<file path="src/rtl/divider_16bit_if.sv">
// Operand/result bundle for the iterative divider.
// Ports: start/dividend/divisor flow master->slave; quotient/remainder/busy/
//        done/div0/ovfl flow slave->master. WIDTH sets operand/result width.
interface divider_16bit_if #(
   parameter int WIDTH = 16
);
   logic             start;
   logic [WIDTH-1:0] dividend;
   logic [WIDTH-1:0] divisor;
   logic [WIDTH-1:0] quotient;
   logic [WIDTH-1:0] remainder;
   logic             busy;
   logic             done;
   logic             div0;
   logic             ovfl;

   // Requester side (control unit / testbench).
   modport master (
      output start, dividend, divisor,
      input  quotient, remainder, busy, done, div0, ovfl
   );

   // Divider side.
   modport slave (
      input  start, dividend, divisor,
      output quotient, remainder, busy, done, div0, ovfl
   );
endinterface

</file>
<file path="src/rtl/divider_16bit.sv">
// Purpose: iterative restoring divider, one trial subtraction per cycle.
// Latency: done WIDTH+1 cycles after an accepted start; 1 cycle for divide-by-zero.
// Backpressure: start is ignored while busy; start is accepted in IDLE and in the DONE cycle.
// Ports: clk, rst (sync, active-high); bus (slave modport): start/dividend/divisor in,
//        quotient/remainder/busy/done/div0/ovfl out. Results hold until the next accepted start.
// Option: define DIVIDER_SIGNED_EN for two's-complement operands (quotient truncates
//         toward zero, remainder takes dividend sign, ovfl on most-negative / -1).
//         Without it the divider is unsigned and ovfl is tied to 0.
module divider_16bit #(
   parameter int WIDTH = 16
) (
   input  logic           clk,
   input  logic           rst,
   divider_16bit_if.slave bus
);
   localparam int CW = $clog2(WIDTH + 1);

   localparam logic [1:0] ST_IDLE = 2'd0;
   localparam logic [1:0] ST_RUN  = 2'd1;
   localparam logic [1:0] ST_DONE = 2'd2;

   logic [1:0]       state_q, state_d;
   logic [WIDTH-1:0] r_q, r_d;          // partial remainder
   logic [WIDTH-1:0] q_q, q_d;          // dividend shifting out / quotient shifting in
   logic [WIDTH-1:0] d_q, d_d;          // divisor magnitude
   logic [CW-1:0]    cnt_q, cnt_d;
   logic [WIDTH-1:0] quotient_q, quotient_d;
   logic [WIDTH-1:0] remainder_q, remainder_d;
   logic             div0_q, div0_d;

   logic [WIDTH-1:0] a_mag, b_mag;
   logic [WIDTH:0]   sh, t;
   logic [WIDTH-1:0] r_next, q_next;

`ifdef DIVIDER_SIGNED_EN
   logic neg_q_q, neg_q_d;              // quotient must be negated at the end
   logic neg_r_q, neg_r_d;              // remainder must be negated at the end
   logic ovf_pend_q, ovf_pend_d;        // most-negative / -1 detected at accept
   logic ovfl_q, ovfl_d;

   assign a_mag = bus.dividend[WIDTH-1] ? -bus.dividend : bus.dividend;
   assign b_mag = bus.divisor[WIDTH-1]  ? -bus.divisor  : bus.divisor;
   assign bus.ovfl = ovfl_q;
`else
   assign a_mag = bus.dividend;
   assign b_mag = bus.divisor;
   assign bus.ovfl = 1'b0;
`endif

   // One restoring step: shift {R,Q} left, trial-subtract D. R < D always holds,
   // so the shifted R fits in WIDTH+1 bits and t[WIDTH] is a valid sign bit.
   assign sh     = {r_q, q_q[WIDTH-1]};
   assign t      = sh - {1'b0, d_q};
   assign r_next = t[WIDTH] ? sh[WIDTH-1:0] : t[WIDTH-1:0];
   assign q_next = {q_q[WIDTH-2:0], ~t[WIDTH]};

   always_comb begin
      state_d     = state_q;
      r_d         = r_q;
      q_d         = q_q;
      d_d         = d_q;
      cnt_d       = cnt_q;
      quotient_d  = quotient_q;
      remainder_d = remainder_q;
      div0_d      = div0_q;
`ifdef DIVIDER_SIGNED_EN
      neg_q_d     = neg_q_q;
      neg_r_d     = neg_r_q;
      ovf_pend_d  = ovf_pend_q;
      ovfl_d      = ovfl_q;
`endif
      case (state_q)
         ST_IDLE, ST_DONE: begin
            state_d = ST_IDLE;
            if (bus.start) begin
               if (bus.divisor == '0) begin
                  // No iterations: canned result straight into DONE.
                  state_d     = ST_DONE;
                  quotient_d  = '1;
                  remainder_d = bus.dividend;
                  div0_d      = 1'b1;
`ifdef DIVIDER_SIGNED_EN
                  ovfl_d      = 1'b0;
`endif
               end else begin
                  state_d = ST_RUN;
                  r_d     = '0;
                  q_d     = a_mag;
                  d_d     = b_mag;
                  cnt_d   = CW'(WIDTH);
                  div0_d  = 1'b0;
`ifdef DIVIDER_SIGNED_EN
                  ovfl_d     = 1'b0;
                  neg_q_d    = bus.dividend[WIDTH-1] ^ bus.divisor[WIDTH-1];
                  neg_r_d    = bus.dividend[WIDTH-1];
                  // Magnitude path already yields 0x8000 rem 0 here; only the flag is extra.
                  ovf_pend_d = (bus.dividend == {1'b1, {(WIDTH-1){1'b0}}}) &&
                               (bus.divisor == '1);
`endif
               end
            end
         end
         ST_RUN: begin
            r_d   = r_next;
            q_d   = q_next;
            cnt_d = cnt_q - CW'(1);
            if (cnt_q == CW'(1)) begin
               state_d     = ST_DONE;
               quotient_d  = q_next;
               remainder_d = r_next;
`ifdef DIVIDER_SIGNED_EN
               if (neg_q_q) quotient_d  = -q_next;
               if (neg_r_q) remainder_d = -r_next;
               ovfl_d = ovf_pend_q;
`endif
            end
         end
         default: state_d = ST_IDLE;
      endcase
   end

   always_ff @(posedge clk) begin
      if (rst) begin
         state_q     <= ST_IDLE;
         r_q         <= '0;
         q_q         <= '0;
         d_q         <= '0;
         cnt_q       <= '0;
         quotient_q  <= '0;
         remainder_q <= '0;
         div0_q      <= 1'b0;
`ifdef DIVIDER_SIGNED_EN
         neg_q_q     <= 1'b0;
         neg_r_q     <= 1'b0;
         ovf_pend_q  <= 1'b0;
         ovfl_q      <= 1'b0;
`endif
      end else begin
         state_q     <= state_d;
         r_q         <= r_d;
         q_q         <= q_d;
         d_q         <= d_d;
         cnt_q       <= cnt_d;
         quotient_q  <= quotient_d;
         remainder_q <= remainder_d;
         div0_q      <= div0_d;
`ifdef DIVIDER_SIGNED_EN
         neg_q_q     <= neg_q_d;
         neg_r_q     <= neg_r_d;
         ovf_pend_q  <= ovf_pend_d;
         ovfl_q      <= ovfl_d;
`endif
      end
   end

   assign bus.quotient  = quotient_q;
   assign bus.remainder = remainder_q;
   assign bus.busy      = (state_q == ST_RUN);
   assign bus.done      = (state_q == ST_DONE);
   assign bus.div0      = div0_q;
endmodule

</file>
<file path="src/flat_wrapper.sv">
// flat-port wrapper written by rule: the top's interface ports become plain ports
module divider_16bit_flat 
#(
   parameter int WIDTH = 16
)
  (clk, rst, bus_start, bus_dividend, bus_divisor, bus_quotient, bus_remainder, bus_busy, bus_done, bus_div0, bus_ovfl);
  divider_16bit_if #(.WIDTH(WIDTH)) bus_i ();
  input  logic clk;
  input  logic rst;
  input wire logic [$bits(bus_i.start)-1:0] bus_start;
  input wire logic [$bits(bus_i.dividend)-1:0] bus_dividend;
  input wire logic [$bits(bus_i.divisor)-1:0] bus_divisor;
  output wire logic [$bits(bus_i.quotient)-1:0] bus_quotient;
  output wire logic [$bits(bus_i.remainder)-1:0] bus_remainder;
  output wire logic [$bits(bus_i.busy)-1:0] bus_busy;
  output wire logic [$bits(bus_i.done)-1:0] bus_done;
  output wire logic [$bits(bus_i.div0)-1:0] bus_div0;
  output wire logic [$bits(bus_i.ovfl)-1:0] bus_ovfl;
  assign bus_i.start = bus_start;
  assign bus_i.dividend = bus_dividend;
  assign bus_i.divisor = bus_divisor;
  assign bus_quotient = bus_i.quotient;
  assign bus_remainder = bus_i.remainder;
  assign bus_busy = bus_i.busy;
  assign bus_done = bus_i.done;
  assign bus_div0 = bus_i.div0;
  assign bus_ovfl = bus_i.ovfl;
  divider_16bit #(.WIDTH(WIDTH)) u_core (.clk(clk), .rst(rst), .bus(bus_i));
endmodule
</file>
<file path="config.mk">
export PLATFORM = ihp-sg13g2
export DESIGN_NAME = divider_16bit_flat
export DESIGN_NICKNAME = d
export VERILOG_FILES = /design/src/rtl/divider_16bit_if.sv /design/src/rtl/divider_16bit.sv /design/src/flat_wrapper.sv
export SDC_FILE = /design/constraint.sdc
export NUM_CORES = 1
export LEC_CHECK = 0
export BUFFER_PORTS_ARGS = -buffer_cell sg13g2_buf_2
export CORE_UTILIZATION = 30
export CTS_BUF_LIST = sg13g2_buf_8
export CTS_CLUSTER_SIZE = 7
export DETAILED_ROUTE_END_ITERATION = 10
export PLACE_DENSITY_LB_ADDON = 0.1
export SETUP_SLACK_MARGIN = 0.2
export SYNTH_ARGS = -nofsm -noshare
export SYNTH_HDL_FRONTEND = slang
export SYNTH_SLANG_ARGS = --single-unit
</file>
<file path="constraint.sdc">
create_clock -name clk -period 2 [get_ports clk]
set_input_delay 0.1 -clock clk [delete_from_list [all_inputs] [get_ports clk]]
set_output_delay 0.1 -clock clk [all_outputs]
set_load 0.01 [all_outputs]
</file>
---- Yosys cells after proc, flatten, opt, wreduce, memory -nomap -nowiden ----
Index checks and enable logic that the tools add are counted.
storage, ports and cells
  flip-flop bits (word level) ............. 88
  bits in latches ......................... 0
  RAM bits ................................ 0
  ROM bits ................................ 0
  input port bits ......................... 35
  output and inout bits ................... 36
  logic and storage cells ................. 50
  memories ................................ 0
operators by class
  $add $sub $neg .......................... 2
  multipliers ............................. 0
  div/mod/pow operators ................... 0
  $lt $le $gt $ge ......................... 0
  equal/unequal tests ..................... 7
  shift-type cells ........................ 0
  muxes and demuxes ....................... 23
  bitwise operators ....................... 2
  reductions and logical operators ........ 8
operators with widths
  operator                                          count
  2-to-1 mux 16 bit                                 11
  case mux 16 bit (2 select lines)                  4
  subtractor 17 x 16 -> 17 bit                      1
  logical NOT 16 bit                                1
  2-to-1 mux 5 bit                                  2
  case mux 5 bit (2 select lines)                   1
  2-to-1 mux 2 bit                                  3
  AND reduction 3 bit                               2
  == test 5 x 1 -> 1 bit, second input constant     1
  subtractor 5 x 1 -> 5 bit, second input constant  1
  != test 2 x 1 -> 1 bit, second input constant     2
  != test 2 bit, second input constant              2
  case mux 2 bit (2 select lines)                   1
  AND reduction 4 bit                               1
  == test 2 x 1 -> 1 bit, second input constant     1
  == test 2 bit, second input constant              1
  logical NOT 2 bit                                 1
  NOT 1 bit                                         2
  AND reduction 2 bit                               1
  nonzero test 2 bit                                1
  OR reduction 2 bit                                1
  2-to-1 mux 1 bit                                  1

---- Longest topological paths before layout ----
Gate-level depths: netlist of the first run.
  depth after elaboration ................. 4
  depth in mapped cells ................... 14
  mapped depth without buffers ............ 11

---- Worst setup path after synthesis of the first run ----
Ideal clock, no wire load.
  kind .................................... register to register
  from .................................... register u_core.r_q[3]
  to ...................................... register u_core.remainder_q[12] (netlist: u_core.bus.remainder[12])
  setup time .............................. 119 ps
  arrival ................................. 1668 ps
  required time ........................... 1881 ps
  setup slack ............................. 213 ps
  stages on the path, launching flop included .. 14
  path buffers ............................ 2
  period minus slack after synthesis ...... 1787 ps
  path through ............................ dfrbpq_1 > nand2b_2 > a21o_1 > a221oi_1 > buf_2 > nand4_1 > and3_1 > nor4_2 > nor4_2 > buf_2 > nor3_1 > xnor2_1 > a21oi_1 > a21o_1
between the ends
  cells in the longest elaborated chain, start to end .. 4
ends and longest elaborated chain
  element                           RTL line              source
  start: declaration                divider_16bit.sv:23   logic [WIDTH-1:0] r_q, r_d;
  start signal: assignment          divider_16bit.sv:140  r_q <= r_d;
  subtractor 17 x 16 -> 17 bit      divider_16bit.sv:53   assign t = sh - {1'b0, d_q};
  2-to-1 mux 16 bit                 divider_16bit.sv:54   assign r_next = t[WIDTH] ? sh[WIDTH-1:0] : t[WIDTH-1:0];
  2-to-1 mux 16 bit                 divider_16bit.sv:107  if (cnt_q == CW'(1)) begin
  case mux 16 bit (2 select lines)  divider_16bit.sv:72   case (state_q)
  end signal: assignment            divider_16bit.sv:145  remainder_q <= remainder_d;
  end: declaration                  divider_16bit.sv:28   logic [WIDTH-1:0] remainder_q, remainder_d;
Every way passes these cells. The select of a mux whose other input is x is not followed.
A chain may end at the register's enable or synchronous reset.

---- Worst setup path in the final report of the first run ----
  from .................................... register u_core.r_q[4]
  to ...................................... register u_core.remainder_q[5] (netlist: u_core.bus.remainder[5])
between the ends
  cells in the longest elaborated chain, start to end .. 4
ends and longest elaborated chain
  element                               RTL line
  subtractor 17 x 16 -> 17 bit          divider_16bit.sv:53
  2-to-1 mux 16 bit (*)                 divider_16bit.sv:54
  2-to-1 mux 16 bit (*)                 divider_16bit.sv:107
  case mux 16 bit (2 select lines) (*)  divider_16bit.sv:72
Every way passes the cells marked *; elsewhere a longest branch is shown, timed or not. The select of a mux whose other input is x is not followed.

==> results.md, run 1 <==
- Deepest level of the CTS H-tree: 4
- DIE HEIGHT: 210.4 µm
- Area of the multi-input gates: 0.004469 mm²
- Crit path time final: 2038 ps
- Critical Path Slowest Stage Cell: or4_1
- Crit. Startpoint: u_core.r_q[4]$_SDFFE_PP0P_
- Nets: 912
- Worst hold path class: primary input to flop
- Leak Pwr: 1203 nW
- Clock Tree Root: buf_8
- Relative slew slack: 0.8725
- Worst Path Max Fanout: 8
- Setup violators final: 5
- Seq/Total Area, Yosys: 0.4673
- Reg-to-reg endpoint: u_core.bus.remainder[5]$_SDFFE_PP0P_
- Crit path required time: 2120 ps
- Synthesized instance count: 632
- # Taps: 0
- Die Area: 0.04426 mm²
- Main combinational cell family by area after synthesis: simple AND/OR/NAND/NOR gates
- Crit path to: u_core.bus.remainder[5]$_SDFFE_PP0P_
- Reg2Reg Setup Slack: -40 ps
- GRT Total Usage: 0.06886
- Setup Skew: 6.484 ps
- Most frequent cells in the layout: buf_1 (96), tiehi (88), a21oi_1 (86)
- Core Region: 0.03038 mm²
- Status: finished, violations left
- Avg Vias per Cell: 5.664
- Clock buffer depth: 2
- XOR/XNOR Fraction of Synth Area: 0.04248
- Tcrit/Tclk final: 1.019
- Syn avg cell area: 14.60 µm²
- HPWL after DPL: 17.80 mm
- Slew Viols, Final: 0
- Bufs and invs on worst path: 3
- RSZ-0062 raised after global routing: yes
- Cell Area, Synth: 0.009226 mm²
- Register bit count reported by yosys: 88
- Largest net degree at the start of global routing: 17
- Share of cells above drive strength 1: 0.1563
- Multiplexer area fraction after synthesis: 0.003933
- Failing checks: fanout limit, setup timing
- Initial DRC count: 254
- Synth area leaders: dfrbpq_1 (47%), a21oi_1 (8.8%), nand2_1 (6.7%)
- Worst IR drop on VDD: 11.35 mV
- Global-route wire length before repair: 34.69 mm
- Synth warnings: 1
- Initial antenna violation count: 0
- Max-fanout violation count: 1
- Fmax: 490.6 MHz
- Place WS: -51.42 ps
- CTS Sinks: 88
- Layout fillers: 2039
- DRC viols: 0
- Die W: 210.4 µm
- Crit. path cell count: 14
- Compound-Gate Fraction of Synth Area: 0.1762
- Total number of vias: 5001
- Hold_buf cts: 0
- Reg-to-Reg Start: u_core.r_q[4]$_SDFFE_PP0P_
- Total CTS buffers: 17
- Share of the synthesized area in the top cell type: 0.4673
- ANT nets after route: 0
- IO Pins: 71
- Post-synthesis simple-gate area fraction: 0.2531
- CP max stage delay: 250 ps
- Ant. Diodes: 0
- Crit end category: flop
- Hold WS: 45.44 ps
- Leading area contributor after synthesis: dfrbpq_1
- # port buffers: 69
- Register area: 0.004322 mm²
- Final WS setup: -38.32 ps
- Starting density of the core: 0.3037
- Arrival time worst endpoint: 2150 ps
- Grt ovf: 0
- Worst Reg-to-Reg Cells: 14
- Crit path kind: flop to flop
- CTS tree: done
- Metal4 WL post-DR: 771 µm
- Row cnt: 46
- Metal3 WL post-DR: 10.87 mm
- Distinct cells, synth: 33
- CP cell instances: nand2b_1, buf_1, nand4_1, or4_1, a22oi_1, or2_1, nor4_2, nor4_2, buf_4, nor2_1, xnor2_1, buf_4, a221oi_1, nor2_1
- WL final: 22.39 mm
- Max-cap violation count: 0
- Most common cell after layout, fill and taps aside: buf_1
- Critical path launch point type: flop
- Routed length on Metal2: 10.75 mm
- Vias in the first global route: 5210
- Final hold vios: 0
- Routed WL per cell: 25.36 µm
- Worst skew pair latency: 240 ps
- Power Dens Cells: 467.7 mW/mm²
- DRT Pass-1 Iters: 4
- Routability cong.: 0.5228
- CTS clk-pin slew, worst paths: 30 ps
- CP delay by family, top: simple AND/OR/NAND/NOR gates
- Area Overhead vs Synth: 25.59%
- Measured slew at the worst slew-check pin: 319.6 ps
[worst min-delay path by stage]
stage	from	end	slack [ps]	cells past startpoint
floorplan	bus_divisor[0]	u_core.d_q[0]$_SDFFE_PP0P_	210	2
global placement	u_core.bus.quotient[1]$_SDFFE_PP0P_	u_core.bus.quotient[1]$_SDFFE_PP0P_	280	2
detailed placement	u_core.bus.quotient[3]$_SDFFE_PP0P_	u_core.bus.quotient[3]$_SDFFE_PP0P_	280	2
CTS	bus_divisor[3]	u_core.d_q[3]$_SDFFE_PP0P_	30	3
global route	bus_divisor[3]	u_core.d_q[3]$_SDFFE_PP0P_	20	3
finish	bus_divisor[2]	u_core.d_q[2]$_SDFFE_PP0P_	50	3
[registers in the layout, indices dropped and copies added, names as in the netlist]
register,flops
u_core.bus.div0,1
u_core.d_q,16
u_core.r_q,16
u_core.state_q,2
u_core.q_q,16
u_core.cnt_q,5
u_core.bus.quotient,16
u_core.bus.remainder,16
[where the power goes]
part | switching (mW) | internal [mW]
clock | 0.475 | 0.631
sequential | 0.0852 | 2.56
combinational | 0.899 | 0.767
[final cells by class]
| type | count | area share |
|---|---|---|
| sequential | 88 | 0.3730 |
| tie | 89 | 0.05575 |
| multi-input combinational | 465 | 0.3857 |
| clock inverter | 8 | 0.003758 |
| timing repair buffer | 185 | 0.1325 |
| inverter | 31 | 0.01472 |
| clock buffer | 17 | 0.03461 |
[per-layer routing]
| layer | up-vias | part of all wire | track usage |
|---|---|---|---|
| Metal5 | - | 0 | 0 |
| Metal4 | 0 | 0.034 | 0.003402 |
| Metal3 | 109 | 0.49 | 0.1184 |
| Metal2 | 2272 | 0.48 | 0.1577 |
| Metal1 | 2620 | - | - |
[cell usage after synthesis, drive strengths merged]
master,number
buf,46
mux2,2
dfrbpq,88
nand4,11
or3,1
nor3,9
nand3,18
and4,1
nand2,85
or4,3
inv,31
a21oi,91
nor4,10
or2,5
nor2,67
nand3b,5
and2,7
a22oi,9
xnor2,13
tiehi,1
tielo,1
nor2b,13
nand2b,22
o21ai,51
a21o,7
a221oi,10
and3,11
xor2,14
[repair_timing]
action / 4_1_cts / 5_1_grt
pin swaps: 24 / 29
setup buffers: 26 / 11
endpoints found under the setup margin: 34 / 34
gates cloned: 0 / 0
resized for setup: 20 / 18
[tightest hold or removal path, stage by stage]
cell and delay (ps):
buf_2 60, nand2_1 30, a21oi_1 50
[per-stage QoR]
stage	area (µm²)	TNS (ps)	std cells	util	total power [mW]
after floorplan	9858	0	719	-	3.602
after global placement	10720	0	821	0.3530	4.001
after detailed placement	10720	-224.2	821	0.3530	4.017
after CTS	11430	0	872	0.3762	5.277
after global routing	11590	-3651	883	0.3814	5.717
final	11590	-64.03	883	0.3814	5.419
[cells by family after synthesis]
kind of cell | after synthesis
buffers and inverters | 77
flip-flops | 88
other | 2
AND/OR/NAND/NOR | 268
AO/OA/AOI/OAI | 168
XOR/XNOR | 27
multiplexers | 2
No activity file was read; power rests on OpenSTA's default activity.
==> inputs of run 2 (changes only) <==
--- a/config.mk
+++ b/config.mk
@@ -6,6 +6,7 @@
 export NUM_CORES = 1
 export LEC_CHECK = 0
 export BUFFER_PORTS_ARGS = -buffer_cell sg13g2_buf_2
+export CORE_MARGIN = 30
 export CORE_UTILIZATION = 30
 export CTS_BUF_LIST = sg13g2_buf_8
 export CTS_CLUSTER_SIZE = 7
@@ -15,3 +16,4 @@
 export SYNTH_ARGS = -nofsm -noshare
 export SYNTH_HDL_FRONTEND = slang
 export SYNTH_SLANG_ARGS = --single-unit
+export TNS_END_PERCENT = 30
==> results.md, run 2 (synthesis results as in run 1) <==
- Status: finished, violations left (unchanged)
- Failing checks: fanout limit (was fanout limit, setup timing)
- Worst Path Max Fanout: 8 (unchanged)
- Most frequent cells in the layout: buf_1 (96), tiehi (88), nand2_1 (85) (was buf_1 (96), tiehi (88), a21oi_1 (86))
- Cell total after placement: 834 (was 821)
- # port buffers: 69 (unchanged)
- CP max stage delay: 280 ps (was 250 ps)
- Share of cells above drive strength 1: 0.1560 (was 0.1563)
- Layout fillers: 2045 (was 2039)
- Crit path kind: flop to flop (unchanged)
- ANT nets after route: 0 (unchanged)
- DRT Pass-1 Iters: 4 (unchanged)
- P_sw: 1.457 mW (was 1.460 mW)
- Deepest level of the CTS H-tree: 4 (unchanged)
- Crit. Startpoint: u_core.d_q[6]$_SDFFE_PP0P_ (was u_core.r_q[4]$_SDFFE_PP0P_)
- Row cnt: 46 (unchanged)
- Reg-to-Reg Start: u_core.d_q[6]$_SDFFE_PP0P_ (was u_core.r_q[4]$_SDFFE_PP0P_)
- Clock buffer depth: 2 (unchanged)
- Crit end category: flop (unchanged)
- Bufs and invs on worst path: 2 (was 3)
- CTS tree: done (unchanged)
- DRC viols: 0 (unchanged)
- Initial DRC count: 240 (was 254)
- Arrival time worst endpoint: 2050 ps (was 2150 ps)
- # Taps: 0 (unchanged)
- CP cell instances: nand2b_2, nand4_1, or4_1, a22oi_1, or2_1, nor4_2, nor4_2, buf_4, nor2_2, xor2_1, buf_4, o21ai_1, o21ai_1 (was nand2b_1, buf_1, nand4_1, or4_1, a22oi_1, or2_1, nor4_2, nor4_2, buf_4, nor2_1, xnor2_1, buf_4, a221oi_1, nor2_1)
- Seq pwr share: 0.494 (was 0.488)
- Ant. Diodes: 0 (unchanged)
- Total CTS buffers: 17 (unchanged)
- Area Overhead vs Synth: 25.31% (was 25.59%)
- RSZ-0062 raised after global routing: yes (unchanged)
- Total number of vias: 4880 (was 5001)
- Fmax: 512.1 MHz (was 490.6 MHz)
- Clock Tree Root: buf_8 (unchanged)
- Most common cell after layout, fill and taps aside: buf_1 (unchanged)
- Slew Viols, Final: 0 (unchanged)
- GRT Total Usage: 0.05651 (was 0.06886)
- Metal3 WL post-DR: 10.88 mm (was 10.87 mm)
- Worst IR drop on VDD: 12.37 mV (was 11.35 mV)
- Die Area: 0.05540 mm² (was 0.04426 mm²)
- CP delay by family, top: simple AND/OR/NAND/NOR gates (unchanged)
- DIE HEIGHT: 235.4 µm (was 210.4 µm)
- Final Instance Area: 0.01156 mm² (was 0.01159 mm²)
- HPWL after DPL: 19.14 mm (was 17.80 mm)
- Power Dens Cells: 462.6 mW/mm² (was 467.7 mW/mm²)
- HP Start: bus_divisor[1] (was bus_divisor[2])
- Nets: 907 (was 912)
- Leak Pwr: 1202 nW (was 1203 nW)
- Final Non-Filler Cells: 878 (was 883)
- Routability cong.: 0.5227 (was 0.5228)
- Routed length on Metal2: 11.80 mm (was 10.75 mm)
- Reg2Reg Setup Slack: 50 ps (was -40 ps)
- Final hold vios: 0 (unchanged)
- Crit path time final: 1953 ps (was 2038 ps)
- Setup violators final: 0 (was 5)
- Worst skew pair latency: 240 ps (about the same)
- Die W: 235.4 µm (was 210.4 µm)
- IO Pins: 71 (unchanged)
- Measured slew at the worst slew-check pin: 379.2 ps (was 319.6 ps)
- Routed WL per cell: 26.38 µm (was 25.36 µm)
- Clk pwr share: 0.207 (was 0.204)
- Vias in the first global route: 5130 (was 5210)
- Critical Path Slowest Stage Cell: or4_1 (unchanged)
- Setup Skew: 6.752 ps (was 6.484 ps)
- Initial antenna violation count: 0 (unchanged)
- Worst hold path class: primary input to flop (unchanged)
- Sw Ratio: 0.2725 (was 0.2694)
- Largest net degree at the start of global routing: 17 (unchanged)
- Relative slew slack: 0.8488 (was 0.8725)
- Starting density of the core: 0.3037 (unchanged)
- Crit path required time: 2100 ps (was 2120 ps)
- Grt ovf: 0 (unchanged)
- Dpl cell area: 0.01084 mm² (was 0.01072 mm²)
- Hold WS: 42.20 ps (was 45.44 ps)
- CTS clk-pin slew, worst paths: 30 ps (about the same)
- Int Pwr: 3.890 mW (was 3.958 mW)
- Core Region: 0.03038 mm² (unchanged)
- CTS Sinks: 88 (unchanged)
- Gate power share: 0.299 (was 0.308)
- Global-route wire length before repair: 35.12 mm (was 34.69 mm)
- Avg Vias per Cell: 5.558 (was 5.664)
- Metal4 WL post-DR: 484 µm (was 771 µm)
- Tcrit/Tclk final: 0.9764 (was 1.019)
- Max-cap violation count: 0 (unchanged)
- Max-fanout violation count: 1 (unchanged)
- Critical path launch point type: flop (unchanged)
- WL final: 23.17 mm (was 22.39 mm)
-- run 2: timing repair --
item,in CTS,in global routing
resized for setup,8,24
endpoints found under the setup margin,40,52
pin swaps,14,30
hold buffers,0,0
setup buffers,10,9
-- run 2: worst register-to-register path, delay by kind of cell, from the launching register on --
family | cells | stage delay (ps)
XOR/XNOR | 1 | 160
AO/OA/AOI/OAI | 3 | 240
buffers and inverters | 2 | 320
flip-flops | 1 | 200
AND/OR/NAND/NOR | 7 | 900
-- run 2: through the flow --
stage                     TNS [ps]  power (mW)  setup slack (ps)    util
after global routing        -888.7       5.624            -81.26  0.3806
after CTS                        0       5.277             48.17  0.3754
after detailed placement         0       4.070             6.552  0.3567
after floorplan                  0       3.602             213.1       -
after global placement           0       4.050             24.76  0.3567
final                            0       5.348             47.19  0.3806
-- run 2: final cells by class --
| type | instances | area [µm²] | share of cell area |
|---|---|---|---|
| timing repair buffer | 180 | 1486 | 0.1285 |
| sequential | 88 | 4320 | 0.3737 |
| clock buffer | 17 | 401.0 | 0.03468 |
| clock inverter | 8 | 43.55 | 0.003766 |
| inverter | 31 | 168.7 | 0.01460 |
| tie | 89 | 645.9 | 0.05587 |
| multi-input combinational | 465 | 4496 | 0.3889 |
-- run 2: power by group through the flow --
stage                     Combinational [mW]  Sequential [mW]  Clock, mW
after floorplan                        0.971             2.63          0
after global placement                  1.39             2.66          0
after detailed placement                1.41             2.66          0
after CTS                               1.51             2.64       1.13
after global routing                    1.77             2.65       1.20
final                                   1.60             2.64       1.11
-- run 2: worst paths after layout --
kind / to / depth (start not counted)
hold reg to reg: u_core.bus.quotient[5]$_SDFFE_PP0P_ / 2
setup reg to reg: u_core.bus.remainder[2]$_SDFFE_PP0P_ / 13
setup / recovery: u_core.bus.remainder[2]$_SDFFE_PP0P_ / 13
hold / removal: u_core.d_q[1]$_SDFFE_PP0P_ / 3
-- run 2: metal layers --
layer   vias to the layer above  global-route usage  part of all wire
Metal5                        -                   0                 0
Metal3                       67             0.09764              0.47
Metal1                     2615                   -                 -
Metal2                     2198              0.1317              0.51
Metal4                        0                   0             0.021
==> inputs of run 3 (changes only) <==
--- a/config.mk
+++ b/config.mk
@@ -6,7 +6,6 @@
 export NUM_CORES = 1
 export LEC_CHECK = 0
 export BUFFER_PORTS_ARGS = -buffer_cell sg13g2_buf_2
-export CORE_MARGIN = 30
 export CORE_UTILIZATION = 30
 export CTS_BUF_LIST = sg13g2_buf_8
 export CTS_CLUSTER_SIZE = 7
==> results.md, run 3 (synthesis results as in run 1) <==
- Crit path kind: flop to flop (unchanged)
- Final WS setup: -13.71 ps (was 47.19 ps)
- Die W: 210.4 µm (was 235.4 µm)
- CTS Sinks: 88 (unchanged)
- Ant. Diodes: 0 (unchanged)
- Crit end category: flop (unchanged)
- CTS clk-pin slew, worst paths: 30 ps (about the same)
- Failing checks: fanout limit, setup timing (was fanout limit)
- Final core utilization: 0.3813 (was 0.3806)
- Slew Viols, Final: 0 (unchanged)
- Place WS: -51.42 ps (was 6.552 ps)
- # Taps: 0 (unchanged)
- Cell total after placement: 821 (was 834)
- IO Pins: 71 (unchanged)
- Metal3 WL post-DR: 10.83 mm (was 10.88 mm)
- Clock buffer depth: 2 (unchanged)
- Max-cap violation count: 0 (unchanged)
- Arrival time worst endpoint: 2120 ps (was 2050 ps)
- Vias in the first global route: 5166 (was 5130)
- Avg Vias per Cell: 5.659 (was 5.558)
- Row cnt: 46 (unchanged)
- Routed length on Metal2: 10.91 mm (was 11.80 mm)
- Total number of vias: 4980 (was 4880)
- Metal4 WL post-DR: 695 µm (was 484 µm)
- WL final: 22.45 mm (was 23.17 mm)
- Clock Tree Root: buf_8 (unchanged)
- Routed WL per cell: 25.51 µm (was 26.38 µm)
- DRC viols: 0 (unchanged)
- Setup violators final: 5 (was 0)
- Initial antenna violation count: 0 (unchanged)
- Setup TNS: -30.05 ps (was 0 ps)
- Most common cell after layout, fill and taps aside: buf_1 (unchanged)
- # port buffers: 69 (unchanged)
- Max-fanout violation count: 1 (unchanged)
- HPWL after DPL: 17.80 mm (was 19.14 mm)
- Layout fillers: 2039 (was 2045)
- Tcrit/Tclk final: 1.007 (was 0.9764)
- Share of cells above drive strength 1: 0.1614 (was 0.1560)
- Grt ovf: 0 (unchanged)
- DIE HEIGHT: 210.4 µm (was 235.4 µm)
- Leak Pwr: 1203 nW (was 1202 nW)
- Largest net degree at the start of global routing: 17 (unchanged)
- Critical path launch point type: flop (unchanged)
- Hold_buf cts: 0 (unchanged)
- Worst IR drop on VDD: 6.544 mV (was 12.37 mV)
- Overall power: 5.443 mW (was 5.348 mW)
- Final Non-Filler Cells: 880 (was 878)
- Final hold vios: 0 (unchanged)
- RSZ-0062 raised after global routing: yes (unchanged)
- ANT nets after route: 0 (unchanged)
- Crit path required time: 2100 ps (about the same)
- Worst skew pair latency: 240 ps (about the same)
- Deepest level of the CTS H-tree: 4 (unchanged)
- Total CTS buffers: 17 (unchanged)
- Status: finished, violations left (unchanged)
- Most frequent cells in the layout: buf_1 (91), tiehi (88), buf_2 (87) (was buf_1 (96), tiehi (88), nand2_1 (85))
- Nets: 909 (was 907)
- DRT Pass-1 Iters: 4 (unchanged)
- Fmax: 496.6 MHz (was 512.1 MHz)
- Worst hold path class: primary input to flop (unchanged)
- CTS tree: done (unchanged)
- Setup Skew: 8.049 ps (was 6.752 ps)
- Starting density of the core: 0.3037 (unchanged)
- Core Region: 0.03038 mm² (unchanged)
- Area Overhead vs Synth: 25.56% (was 25.31%)
- Crit path time final: 2014 ps (was 1953 ps)
- Worst Path Max Fanout: 4 (was 8)
- Measured slew at the worst slew-check pin: 321.5 ps (was 379.2 ps)
- Routability cong.: 0.5228 (was 0.5227)
- GRT Total Usage: 0.06849 (was 0.05651)
- Relative slew slack: 0.8718 (was 0.8488)
- Power Dens Cells: 469.8 mW/mm² (was 462.6 mW/mm²)
- Global-route wire length before repair: 34.51 mm (was 35.12 mm)
- Die Area: 0.04426 mm² (was 0.05540 mm²)
- Initial DRC count: 245 (was 240)
==> run 3: cell types whose count changed in the layout (fill, tap and decap cells not counted), moves of 3 or more <==
cell    previous run  this run
buf_1             96        91
buf_2             79        87
buf_4              5         2
nor2_1            56        61
nor2_2            11         6
==> run 3: area by class of cell <==
class                      instances  area (µm²)  share of cell area
multi-input combinational        465        4474              0.3862
sequential                        88        4324              0.3732
timing repair buffer             182        1526              0.1317
tie                               89       645.9             0.05576
clock buffer                      17       401.0             0.03461
inverter                          31       170.6             0.01472
clock inverter                     8       43.55            0.003759
==> run 3: what timing repair did <==
action                                  in CTS  in global routing
setup buffers                               23                 11
pin swaps                                   19                 28
endpoints found under the setup margin      34                 34
resized for setup                           15                 28
endpoints found under the hold margin        0                  0
==> run 3: power breakdown <==
part / switching [mW] / internal (mW) / total, mW
combinational: 0.909 / 0.782 / 1.69
sequential: 0.0858 / 2.56 / 2.65
clock: 0.475 / 0.631 / 1.11
total: 1.47 / 3.97 / 5.44
==> run 3: final timing paths <==
path / start / endpoint / slack, ps / cells after the start
max: u_core.d_q[6]$_SDFFE_PP0P_ / u_core.bus.remainder[15]$_SDFFE_PP0P_ / -10 / 15
min: bus_divisor[2] / u_core.d_q[2]$_SDFFE_PP0P_ / 50 / 3
min reg2reg: u_core.bus.quotient[3]$_SDFFE_PP0P_ / u_core.bus.quotient[3]$_SDFFE_PP0P_ / 280 / 2
max reg2reg: u_core.d_q[6]$_SDFFE_PP0P_ / u_core.bus.remainder[15]$_SDFFE_PP0P_ / -10 / 15
==> run 3: critical path, stage by stage, from the launching register on <==
cell	delay (ps)
dfrbpq_2	200
nand2b_2	130
and4_1	110
a221oi_1	170
buf_2	140
nand4_1	140
nand3_1	100
buf_2	100
nand4_1	100
buf_2	120
buf_1	80
a21oi_2	90
or4_1	100
nand3_1	80
nor3_2	130
a21oi_1	90
==> run 3: layer usage <==
metal,share of wire,track usage,vias up
Metal1,-,-,2618
Metal2,0.49,0.1567,2252
Metal3,0.48,0.1182,103
Metal4,0.031,0.003002,7
Metal5,0.00098,0,-
==> run 3: metrics by stage <==
stage	area (µm²)	hold WS (ps)
2_1_floorplan	9858	205.8
6_report	11580	45.90
3_3_place_gp	10720	276.2
5_1_grt	11580	15.59
4_1_cts	11390	26.91
3_5_place_dp	10720	279.1
